File: config.mk
export PLATFORM = ihp-sg13g2
export DESIGN_NAME = fetch_controller
export DESIGN_NICKNAME = d
export VERILOG_FILES = /design/src/rtl/fetch_controller.sv
export SDC_FILE = /design/constraint.sdc
export NUM_CORES = 1
export LEC_CHECK = 0
export BUFFER_PORTS_ARGS = -buffer_cell sg13g2_buf_2
export CORE_ASPECT_RATIO = 1.1
export CORE_MARGIN = 35
export CORE_UTILIZATION = 40
export CTS_BUF_LIST = sg13g2_buf_4 sg13g2_buf_8
export DETAILED_ROUTE_END_ITERATION = 16
export MAX_ROUTING_LAYER = Metal4
export PLACE_DENSITY = 0.66
export SLEW_MARGIN = 20
export SYNTH_ARGS = -nofsm -noshare
export SYNTH_HDL_FRONTEND = slang
export SYNTH_SLANG_ARGS = --single-unit
File: constraint.sdc
create_clock -name clk -period 1.91 [get_ports clk]
set_input_delay 0.0955 -clock clk [delete_from_list [all_inputs] [get_ports clk]]
set_output_delay 0.0955 -clock clk [all_outputs]
set_load 0.02 [all_outputs]
File: src/rtl/fetch_controller.sv
// RV32I instruction fetch sequencer: PC, single-outstanding imem request, decode handoff.
// Optional FETCH_PERF_CNT_EN adds fetched/stall/flush performance counters.
module fetch_controller #(
   parameter logic [31:0] RESET_VECTOR = 32'h0000_0000,
   parameter logic [31:0] HALT_ADDR    = 32'hFFFF_FFFF
) (
   input  logic        clk,
   input  logic        reset,
   input  logic        stall_i,
   input  logic        redirect_valid_i,
   input  logic [31:0] redirect_target_i,
   input  logic        halt_i,
   output logic        imem_req_o,
   output logic [31:0] imem_addr_o,
   input  logic        imem_ready_i,
   input  logic [31:0] imem_rdata_i,
   output logic        instr_valid_o,
   output logic [31:0] instr_o,
   output logic [31:0] instr_pc_o,
   output logic [31:0] instr_pc_plus_4_o,
   output logic        halted_o
`ifdef FETCH_PERF_CNT_EN
   ,
   output logic [31:0] perf_fetched_o,
   output logic [31:0] perf_stall_o,
   output logic [31:0] perf_flush_o
`endif
);

   localparam logic [31:0] NOP = 32'h0000_0013;

   typedef enum logic [1:0] {
      IDLE,
      FETCH,
      DELIVER,
      HALTED
   } state_t;

   state_t      state;
   logic [31:0] pc;
   logic [31:0] redir_pc;
   logic [31:0] new_pc;
   logic        load;
   logic        halt_take;
   logic        capture;
   logic        unused_tgt;

   assign imem_addr_o = pc;
   assign redir_pc    = {redirect_target_i[31:2], 2'b00};
   assign unused_tgt  = ^redirect_target_i[1:0];

   assign halt_take = (state == DELIVER) && halt_i && !stall_i;
   assign capture   = (state == FETCH) && imem_ready_i
                      && !redirect_valid_i;

   // load: a new fetch address is chosen this cycle
   always_comb begin
      load   = 1'b0;
      new_pc = pc;
      unique case (state)
         IDLE: begin
            load = 1'b1;
         end
         FETCH: begin
            if (redirect_valid_i) begin
               load   = 1'b1;
               new_pc = redir_pc;
            end
         end
         DELIVER: begin
            if (halt_take) begin
               load = 1'b0;
            end else if (redirect_valid_i) begin
               load   = 1'b1;
               new_pc = redir_pc;
            end else if (!stall_i) begin
               load   = 1'b1;
               new_pc = pc + 32'd4;
            end
         end
         default: begin
            load = 1'b0;
         end
      endcase
   end

   always_ff @(posedge clk) begin
      if (reset) begin
         state             <= IDLE;
         pc                <= RESET_VECTOR;
         imem_req_o        <= 1'b0;
         instr_valid_o     <= 1'b0;
         halted_o          <= 1'b0;
         instr_o           <= NOP;
         instr_pc_o        <= RESET_VECTOR;
         instr_pc_plus_4_o <= RESET_VECTOR + 32'd4;
      end else begin
         unique case (1'b1)
            halt_take: begin
               state         <= HALTED;
               imem_req_o    <= 1'b0;
               instr_valid_o <= 1'b0;
               halted_o      <= 1'b1;
            end
            load: begin
               pc            <= new_pc;
               instr_valid_o <= 1'b0;
               // the halt address is caught before any request goes out
               if (new_pc == HALT_ADDR) begin
                  state      <= HALTED;
                  imem_req_o <= 1'b0;
                  halted_o   <= 1'b1;
               end else begin
                  state      <= FETCH;
                  imem_req_o <= 1'b1;
               end
            end
            capture: begin
               state             <= DELIVER;
               imem_req_o        <= 1'b0;
               instr_valid_o     <= 1'b1;
               instr_o           <= imem_rdata_i;
               instr_pc_o        <= pc;
               instr_pc_plus_4_o <= pc + 32'd4;
            end
            default: begin
               state <= state;
            end
         endcase
      end
   end

`ifdef FETCH_PERF_CNT_EN
   logic flush_take;

   assign flush_take = redirect_valid_i && !halt_take
                       && (state == FETCH || state == DELIVER);

   always_ff @(posedge clk) begin
      if (reset) begin
         perf_fetched_o <= 32'd0;
         perf_stall_o   <= 32'd0;
         perf_flush_o   <= 32'd0;
      end else begin
         if (state == DELIVER && !stall_i)
            perf_fetched_o <= perf_fetched_o + 32'd1;
         if (state == DELIVER && stall_i)
            perf_stall_o <= perf_stall_o + 32'd1;
         if (flush_take)
            perf_flush_o <= perf_flush_o + 32'd1;
      end
   end
`endif

endmodule

==> out/results.ini, run 1 <==
[status]
status = finished with violations
violations = fanout limit, setup timing

[logic_synthesis]
yosysWarningCount = 1
yosysSeqAreaShare_pct = 46.0
synth_cell_types = 32
synth_area_um2 = 13900
synthesis.instances = 948
ys_ff_latch = 131
syn_area_per_cell_um2 = 14.7

[timing]
drv_slew = 0
setup_tns_ns = -0.0378
drv_fanout = 1
fin_skew_ns = 0.0206
tightest_slew_ns = 0.289
relSlewSlack_pct = 88.5
fin_crit_ns = 1.93
rsz0062_at_grt = yes
period_share_pct = 101
clock.fmax_mhz = 517
setup_viol_count_final = 3
finalWorstSetupSlack_ns = -0.0232
hold_violations = 0

[cts]
cts_tree = done
path_clk_slew_ns = 0.02
clk_latency_ns = 0.32
h-tree-depth = 5
clk_path_buf_depth = 3
cts_root_buffer = buf_8
cts_buffers = 49
cts_sinks = 131

[floorplan]
ios = 201
die_y_um = 266
floorplan.initialDensity_pct = 40.7
nWellTaps = 0
die-area_um2 = 65900
core_um2 = 34200
fp.dieW_um = 248
rows = 51

[routing]
vias = 8474
drt-initial-drc-count = 624
drc = 0
routedWlPerCell_um = 29.7
wl_um = 44100
viasPerCell = 5.71
first_pass_iters = 5
postRouteAntennaNets = 0

[worst_setup_path]
required_ns = 2.08
critPathCaptureType = flip-flop
r2r_start = imem_addr_o[2]
cp_top_family = simple AND/OR/NAND/NOR gates
reg2reg_depth = 11
startpoint_type = flip-flop
crit_chain = nand4_1 -> buf_8 -> nor4_2 -> buf_1 -> nand2_1 -> a221oi_1 -> a221oi_1 -> nor2_1 -> and4_1 -> nor2b_2 -> a221oi_1
cp.buffers_inverters = 2
slowest_delay_ns = 0.26
worst-path-stages = 11
path_common_cell = a221oi_1
path_class = flip-flop to flip-flop
reg2reg_slack_ns = -0.02
r2r_end = imem_req_o
cp.arrival_ns = 2.10
startpoint = imem_addr_o[2]
cp_slowest_cell = nor4_2
crit_path_end = imem_req_o
crit_fanout = 8

[layout]
fin_nets = 1554
antenna_cells = 0
multi_input_area_um2 = 6470
regArea_um2 = 6420
area_delta_synth_final_pct = 39.0
drive_gt1_share_pct = 20.4
n_fill_cell = 1989

[power]
p_leak_nw = 1020
powerDensity_nw_per_um2 = 379
p_total_mw = 7.35
vdd_drop_max_mv = 7.53

[global_routing]
grt_usage_pct = 12.0
grt_pass1_vias = 8524
grt_antenna_before_repair = 0
grt_pass1_wl_um = 64100
grt_max_degree = 17
grt-ovfl-total = 0

[placed_design]
gp_congestion = 0.685
io_buffers = 198
hpwl_um = 35500
dpl_worst_slack_ns = -0.135

[min_path]
min_path_type = input port to flip-flop

[job]
cap_violations = 0

==> report_power, final <==
part | switching (mW) | internal, mW
logic | 0.399 | 0.273
clock network | 0.942 | 1.88
registers | 0.0415 | 3.82
==> what timing repair did <==
action | 4_1_cts | 5_1_grt
endpoints found under the hold margin | 37 | 0
cloned | 0 | 0
resized for setup | 3 | 6
setup endpoints to repair | 24 | 36
hold buffers | 36 | 0
pin swaps | 5 | 12
setup buffers | 3 | 11
==> layout make-up <==
cell class	instances	area share (%)
Multi-Input combinational cell	692	33.4
Sequential cell	131	33.1
Timing Repair Buffer	456	21.9
Clock buffer	49	5.96
Tie cell	131	4.90
Inverter	23	0.646
Clock inverter	3	0.0842
==> cells by family (layout without fill, tap and decap cells) <==
group           Yosys count  after routing  synth area share, %
simple gates            473            473                 29.1
compound gates          181            181                 12.9
flops                   131            131                 46.0
buf+inv                 124            531                 7.70
xor+xnor                 29             29                 3.02
mux                       9              9                 1.17
other cells               1            131               0.0521
==> worst register-to-register path, delay by kind of cell, from the launching register on <==
family / cells / stage delay [ns]
DFF: 1 / 0.18
buffers and inverters: 2 / 0.28
AOI/OAI and AO/OA: 3 / 0.29
and+or+nand+nor: 6 / 1.04
==> sequential cells by signal, summed over array words and instances (netlist names) <==
signal and flops:
imem_addr_o 32, instr_pc_o 32, halted_o 1, instr_o 32, state 2, instr_pc_plus_4_o 30, instr_valid_o 1, imem_req_o 1
==> worst min path at each step <==
stage | depth (start not counted) | endpoint | from
3_3_place_gp | 3 | instr_o[30] | imem_rdata_i[30]
3_5_place_dp | 3 | instr_o[29] | imem_rdata_i[29]
2_1_floorplan | 2 | instr_o[10] | imem_rdata_i[10]
6_report | 3 | imem_addr_o[25] | redirect_target_i[25]
4_1_cts | 3 | imem_addr_o[25] | redirect_target_i[25]
5_1_grt | 3 | imem_addr_o[3] | redirect_target_i[3]
==> cell usage after synthesis (all sizes together) <==
library cell / number / share of area [%]
nor3: 39 / 2.6
tiehi: 1 / 0.052
xnor2: 24 / 2.5
nor4: 15 / 1.7
or2: 7 / 0.46
dfrbpq: 131 / 46
and3: 7 / 0.64
nor2: 102 / 5.3
a21o: 7 / 0.64
mux2: 9 / 1.2
and2: 28 / 1.8
nand3b: 6 / 0.55
inv: 23 / 0.90
xor2: 5 / 0.52
nand3: 36 / 2.3
nor2b: 6 / 0.39
a21oi: 98 / 6.4
nand2b: 14 / 0.91
a221oi: 16 / 1.7
a22oi: 25 / 1.9
or4: 5 / 0.52
nand2: 175 / 9.1
nand4: 26 / 2.0
and4: 4 / 0.42
or3: 3 / 0.27
buf: 101 / 6.8
o21ai: 35 / 2.3
==> metrics by stage <==
stage	utilization [%]	hold WS, ns	std cells	instance area, um2
2_1_floorplan	-	0.201	1078	14900
3_3_place_gp	51.0	0.266	1381	17500
3_5_place_dp	51.0	0.272	1384	17500
4_1_cts	56.3	0.0638	1474	19300
5_1_grt	56.6	0.0456	1485	19400
6_report	56.6	0.0786	1485	19400
==> routing by layer <==
| layer | GRT usage, % | wire (um) |
|---|---|---|
| Metal4 | 0.480 | 2680 |
| Metal5 | - | 0 |
| Metal2 | 20.9 | 21400 |
| Metal3 | 14.1 | 20100 |
==> placed cells by master (no fill, tap or decap), types with 8 or more instances in the layout <==
cell type,instances
nand2b_1,14
buf_1,180
a22oi_1,25
buf_4,8
buf_8,58
xnor2_1,24
nand3_1,36
dfrbpq_1,129
and2_1,28
nor2_1,102
o21ai_1,35
a221oi_1,16
nand2_1,175
a21oi_1,98
nor3_1,37
mux2_1,9
tiehi,131
buf_2,223
nor4_2,9
nand4_1,26
dlygate4sd3_1,36
inv_1,26
Power figures use the tool's default switching activity.
==> run 2, diff against run 1 <==
--- a/config.mk
+++ b/config.mk
@@ -7,12 +7,12 @@
 export LEC_CHECK = 0
 export BUFFER_PORTS_ARGS = -buffer_cell sg13g2_buf_2
 export CORE_ASPECT_RATIO = 1.1
-export CORE_MARGIN = 35
 export CORE_UTILIZATION = 40
 export CTS_BUF_LIST = sg13g2_buf_4 sg13g2_buf_8
 export DETAILED_ROUTE_END_ITERATION = 16
 export MAX_ROUTING_LAYER = Metal4
 export PLACE_DENSITY = 0.66
+export RECOVER_POWER = 50
 export SLEW_MARGIN = 20
 export SYNTH_ARGS = -nofsm -noshare
 export SYNTH_HDL_FRONTEND = slang
==> out/results.ini, run 2 (same netlist as run 1, synthesis figures left out) <==
[worst_setup_path]
worst-path-stages = 10
cp.arrival_ns = 2.06
path_class = flip-flop to flip-flop
crit_chain = nand2_1 -> buf_4 -> nor4_2 -> nand4_1 -> nor3_1 -> nor3_2 -> nor4_2 -> and4_2 -> nand4_1 -> o21ai_1
crit_fanout = 8
startpoint_type = flip-flop
required_ns = 2.09
cp.buffers_inverters = 1
slowest_delay_ns = 0.24
r2r_start = imem_addr_o[10]
cp_slowest_cell = dfrbpq_2
reg2reg_depth = 10
critPathCaptureType = flip-flop
startpoint = imem_addr_o[10]
cp_top_family = simple AND/OR/NAND/NOR gates

[timing]
rsz0062_at_grt = yes
period_share_pct = 98.8
fin_crit_ns = 1.89
hold_violations = 0
clock.fmax_mhz = 530
drv_fanout = 1
setup_tns_ns = 0
drv_slew = 0
tightest_slew_ns = 0.278
setup_viol_count_final = 0
relSlewSlack_pct = 88.9
fin_skew_ns = 0.0148

[power]
vdd_drop_max_mv = 6.66
netSwitchingFraction_pct = 18.4
p_sw_mw = 1.35
p_int_mw = 5.96
combPwrFrac_pct = 9.0
powerDensity_nw_per_um2 = 377
p_clk_share_pct = 38.2
power_frac_seq_pct = 52.7
p_leak_nw = 1020

[cts]
cts_tree = done
cts_sinks = 131
path_clk_slew_ns = 0.03
clk_path_buf_depth = 3
clk_latency_ns = 0.31
cts_root_buffer = buf_8
cts_buffers = 49
h-tree-depth = 5

[floorplan]
die-area_um2 = 49200
ios = 201
fp.dieW_um = 213
nWellTaps = 0
core_um2 = 34200
floorplan.initialDensity_pct = 40.7
rows = 51
die_y_um = 231

[min_path]
min_delay_path_depth = 4
min_path_type = input port to flip-flop
hold_start = imem_ready_i

[routing]
first_pass_iters = 5
postRouteAntennaNets = 0
wl_um = 39400
routedWlPerCell_um = 26.0
drc = 0
viasPerCell = 5.55
vias = 8430
drt-initial-drc-count = 604

[layout]
final_common_cell = buf_1
drive_gt1_share_pct = 13.8
area_delta_synth_final_pct = 38.9
fin_nets = 1587
fin_util_pct = 56.6
fin_cells = 1518
antenna_cells = 0
n_fill_cell = 2011
final_cell_mix = 317 x buf_1, 172 x nand2_1, 131 x tiehi

[status]
violations = fanout limit
status = finished with violations

[global_routing]
grt_pass1_wl_um = 60200
grtUsagemetal2_pct = 25.3
use_metal4_pct = 0.651
grt_max_degree = 17
metal3_usage_pct = 17.1
grt_usage_pct = 14.6
grt_antenna_before_repair = 0
busiest_layer = Metal2
grt_pass1_vias = 8628
grt-ovfl-total = 0

[job]
cap_violations = 0

[placed_design]
hpwl_um = 31400
io_buffers = 198
dp.cells = 1411
gp_congestion = 0.646

run 2: path summary, 6_finish.rpt:
kind / slack (ns) / end
min: 0.06 / state[0]
min reg2reg: 0.29 / instr_o[2]
max: 0.02 / state[1]
max reg2reg: 0.02 / state[1]
run 2: worst register-to-register path, stage by stage, from the launching register on:
cell and delay, ns:
dfrbpq_2 0.24, nand2_1 0.11, buf_4 0.12, nor4_2 0.24
nand4_1 0.21, nor3_1 0.19, nor3_2 0.08, nor4_2 0.14
and4_2 0.24, nand4_1 0.13, o21ai_1 0.06
run 2: repair_timing:
action | 4_1_cts | 5_1_grt
pin swaps | 6 | 16
endpoints found under the hold margin | 35 | 0
gates resized for setup | 1 | 17
endpoints found under the setup margin | 1 | 49
setup buffers | 11 | 11
hold buffers | 35 | 0
run 2: per-stage QoR:
| step | hold slack [ns] | cell area, um2 | total power, mW | worst slack (ns) |
|---|---|---|---|---|
| 2_1_floorplan | 0.201 | 14900 | 4.23 | 0.0582 |
| 3_3_place_gp | 0.267 | 17600 | 4.48 | -0.0126 |
| 3_5_place_dp | 0.272 | 17600 | 4.49 | -0.00395 |
| 4_1_cts | 0.0474 | 19400 | 7.34 | 0.00676 |
| 5_1_grt | 0.0470 | 19400 | 7.56 | -0.149 |
| 6_report | 0.0646 | 19400 | 7.30 | 0.0229 |
run 2: per-layer routing:
layer	vias to the layer above	wire length, um
Metal1	4344	-
Metal4	0	2200
Metal5	-	0
Metal2	3779	19400
Metal3	307	17800
run 2: final cells by class:
type                       count  area (um2)  area share, %
clock buffer                  49        1160           5.97
clock inverter                 3        16.3         0.0843
multi-input combinational    692        6500           33.6
timing repair buffer         489        4190           21.7
sequential                   131        6420           33.2
inverter                      23         125          0.646
tie                          131         951           4.91
run 2: power by group through the flow:
stage	clock, mW	combinational [mW]	sequential (mW)
after floorplan	0	0.309	3.92
after global placement	0	0.604	3.88
after detailed placement	0	0.609	3.88
after CTS	2.83	0.660	3.85
after global routing	2.97	0.728	3.86
final	2.79	0.659	3.85
==> run 3, diff against run 2 <==
--- a/config.mk
+++ b/config.mk
@@ -5,13 +5,15 @@
 export SDC_FILE = /design/constraint.sdc
 export NUM_CORES = 1
 export LEC_CHECK = 0
-export BUFFER_PORTS_ARGS = -buffer_cell sg13g2_buf_2
+export CELL_PAD_IN_SITES_DETAIL_PLACEMENT = 2
+export CELL_PAD_IN_SITES_GLOBAL_PLACEMENT = 2
 export CORE_ASPECT_RATIO = 1.1
 export CORE_UTILIZATION = 40
 export CTS_BUF_LIST = sg13g2_buf_4 sg13g2_buf_8
 export DETAILED_ROUTE_END_ITERATION = 16
+export DONT_BUFFER_PORTS = 1
 export MAX_ROUTING_LAYER = Metal4
-export PLACE_DENSITY = 0.66
+export PLACE_DENSITY = 0.86
 export RECOVER_POWER = 50
 export SLEW_MARGIN = 20
 export SYNTH_ARGS = -nofsm -noshare
==> out/results.ini, run 3 (same netlist as run 1, synthesis figures left out) <==
[cts]
clk_path_buf_depth = 3
cts_sinks = 131
cts_buffers = 49
path_clk_slew_ns = 0.03
cts_root_buffer = buf_8
h-tree-depth = 5
clk_latency_ns = 0.32
cts_tree = done

[worst_setup_path]
reg2reg_slack_ns = -0.36
startpoint_type = flip-flop
cp_slowest_cell = dfrbpq_1
critPathCaptureType = flip-flop
cp.arrival_ns = 2.42
crit_path_end = state[1]
worst-path-stages = 12
r2r_start = imem_addr_o[8]
path_common_cell = nand4_1
startpoint = imem_addr_o[8]
r2r_end = state[1]
cp_top_family = simple AND/OR/NAND/NOR gates
required_ns = 2.06
crit_chain = nand4_1 -> buf_4 -> nor4_2 -> buf_2 -> and4_1 -> nand3_1 -> a22oi_1 -> nand4_1 -> buf_4 -> nor4_2 -> nand4_1 -> o21ai_1
slowest_delay_ns = 0.25
crit_fanout = 8
path_class = flip-flop to flip-flop
cp.buffers_inverters = 3
reg2reg_depth = 12

[floorplan]
rows = 51
ios = 201
core_um2 = 34200
die_y_um = 231
fp.dieW_um = 213
nWellTaps = 0
floorplan.initialDensity_pct = 40.7
die-area_um2 = 49200

[power]
p_leak_nw = 1080
powerDensity_nw_per_um2 = 410
vdd_drop_max_mv = 16.2

[timing]
drv_fanout = 2
clock.fmax_mhz = 440
setup_viol_count_final = 7
worst_hold_slack_ns = -0.00195
hold_violations = 1
finalWorstSetupSlack_ns = -0.361
rsz0062_at_grt = yes
fin_skew_ns = 0.0234
relSlewSlack_pct = 85.5
period_share_pct = 119
tightest_slew_ns = 0.363
fin_crit_ns = 2.27
setup_tns_ns = -1.39
drv_slew = 0

[routing]
routedWlPerCell_um = 43.7
vias = 9156
wl_metal4_um = 5430
wl_um = 58600
top_layer = Metal4
first_pass_iters = 5
viasPerCell = 6.83
wl_metal3_um = 23600
drc = 0
postRouteAntennaNets = 0
routedLengthmetal2_um = 29500
drt-initial-drc-count = 770

[placed_design]
gp_congestion = 0.630
post_dp_cell_area_um2 = 15600
hpwl_um = 34300
io_buffers = 0
dpl_worst_slack_ns = -0.179

[layout]
fin_util_pct = 53.1
drive_gt1_share_pct = 11.1
multi_input_area_um2 = 6540
regArea_um2 = 6430
final_common_cell = buf_1
post-route-cell-area_um2 = 18200
antenna_cells = 0
final_cell_mix = 201 x buf_1, 169 x nand2_1, 131 x tiehi
area_delta_synth_final_pct = 30.4
n_fill_cell = 2168
fin_nets = 1409

[global_routing]
grt_antenna_before_repair = 0
grt_usage_pct = 19.8
grt_max_degree = 110
grt-ovfl-total = 0
grt_pass1_vias = 9094
grt_pass1_wl_um = 78600

[status]
status = finished with violations
violations = hold timing, fanout limit, setup timing

[min_path]
min_path_type = input port to flip-flop

[job]
cap_violations = 0

==> run 3: cell types whose count changed in the layout (fill, tap and decap cells not counted), moves of 6 or more <==
cell           previous run  this run
dlygate4sd3_1            35        47
buf_1                   317       201
buf_2                   129        49
dfrbpq_2                  2         8
dfrbpq_1                129       123
==> run 3: how the worst min path moves through the flow <==
stage | start | endpoint | slack, ns | depth (start not counted)
floorplan | imem_rdata_i[10] | instr_o[10] | 0.20 | 2
global placement | reset | instr_o[26] | 0.19 | 1
detailed placement | reset | instr_o[26] | 0.19 | 1
CTS | reset | instr_o[26] | -0.14 | 1
global route | reset | imem_addr_o[26] | 0.03 | 2
finish | reset | imem_addr_o[26] | -0.002 | 2
==> run 3: where the power goes <==
part           switching [mW]  internal, mW  total (mW)
clock network            1.06          1.88        2.94
registers              0.0939          3.82        3.91
logic                   0.389         0.219       0.608
total                    1.54          5.92        7.46
==> run 3: worst reg2reg max path: stages, from the launching register on <==
cell and delay [ns]:
dfrbpq_1 0.25, nand4_1 0.17, buf_4 0.16, nor4_2 0.15, buf_2 0.15, and4_1 0.22, nand3_1 0.18, a22oi_1 0.16
nand4_1 0.17, buf_4 0.13, nor4_2 0.13, nand4_1 0.14, o21ai_1 0.11
==> run 3: cell type report <==
type | count | share of cell area (%)
inverter | 23 | 0.689
tie | 131 | 5.23
sequential | 131 | 35.4
timing repair buffer | 311 | 16.3
multi-input combinational | 692 | 36.0
clock inverter | 3 | 0.0898
clock buffer | 49 | 6.36
==> run 3: stage by stage <==
stage	total power, mW	hold WS [ns]	std cells
floorplan	4.23	0.201	1078
global placement	4.34	0.189	1186
detailed placement	4.36	0.190	1186
CTS	7.29	-0.139	1318
global route	7.67	0.0279	1340
finish	7.46	-0.00195	1340
==> run 3: what timing repair did <==
action / in CTS / in global routing
cloned: 0 / 0
setup endpoints to repair: 3 / 81
endpoints found under the hold margin: 111 / 93
pin swaps: 27 / 20
setup buffers: 42 / 23
resized for setup: 21 / 41
hold buffers: 38 / 13
==> run 3: routing by layer <==
metal | up-vias | track usage, %
Metal5 | - | -
Metal4 | 0 | 1.42
Metal3 | 568 | 20.6
Metal2 | 4618 | 37.1
Metal1 | 3970 | -
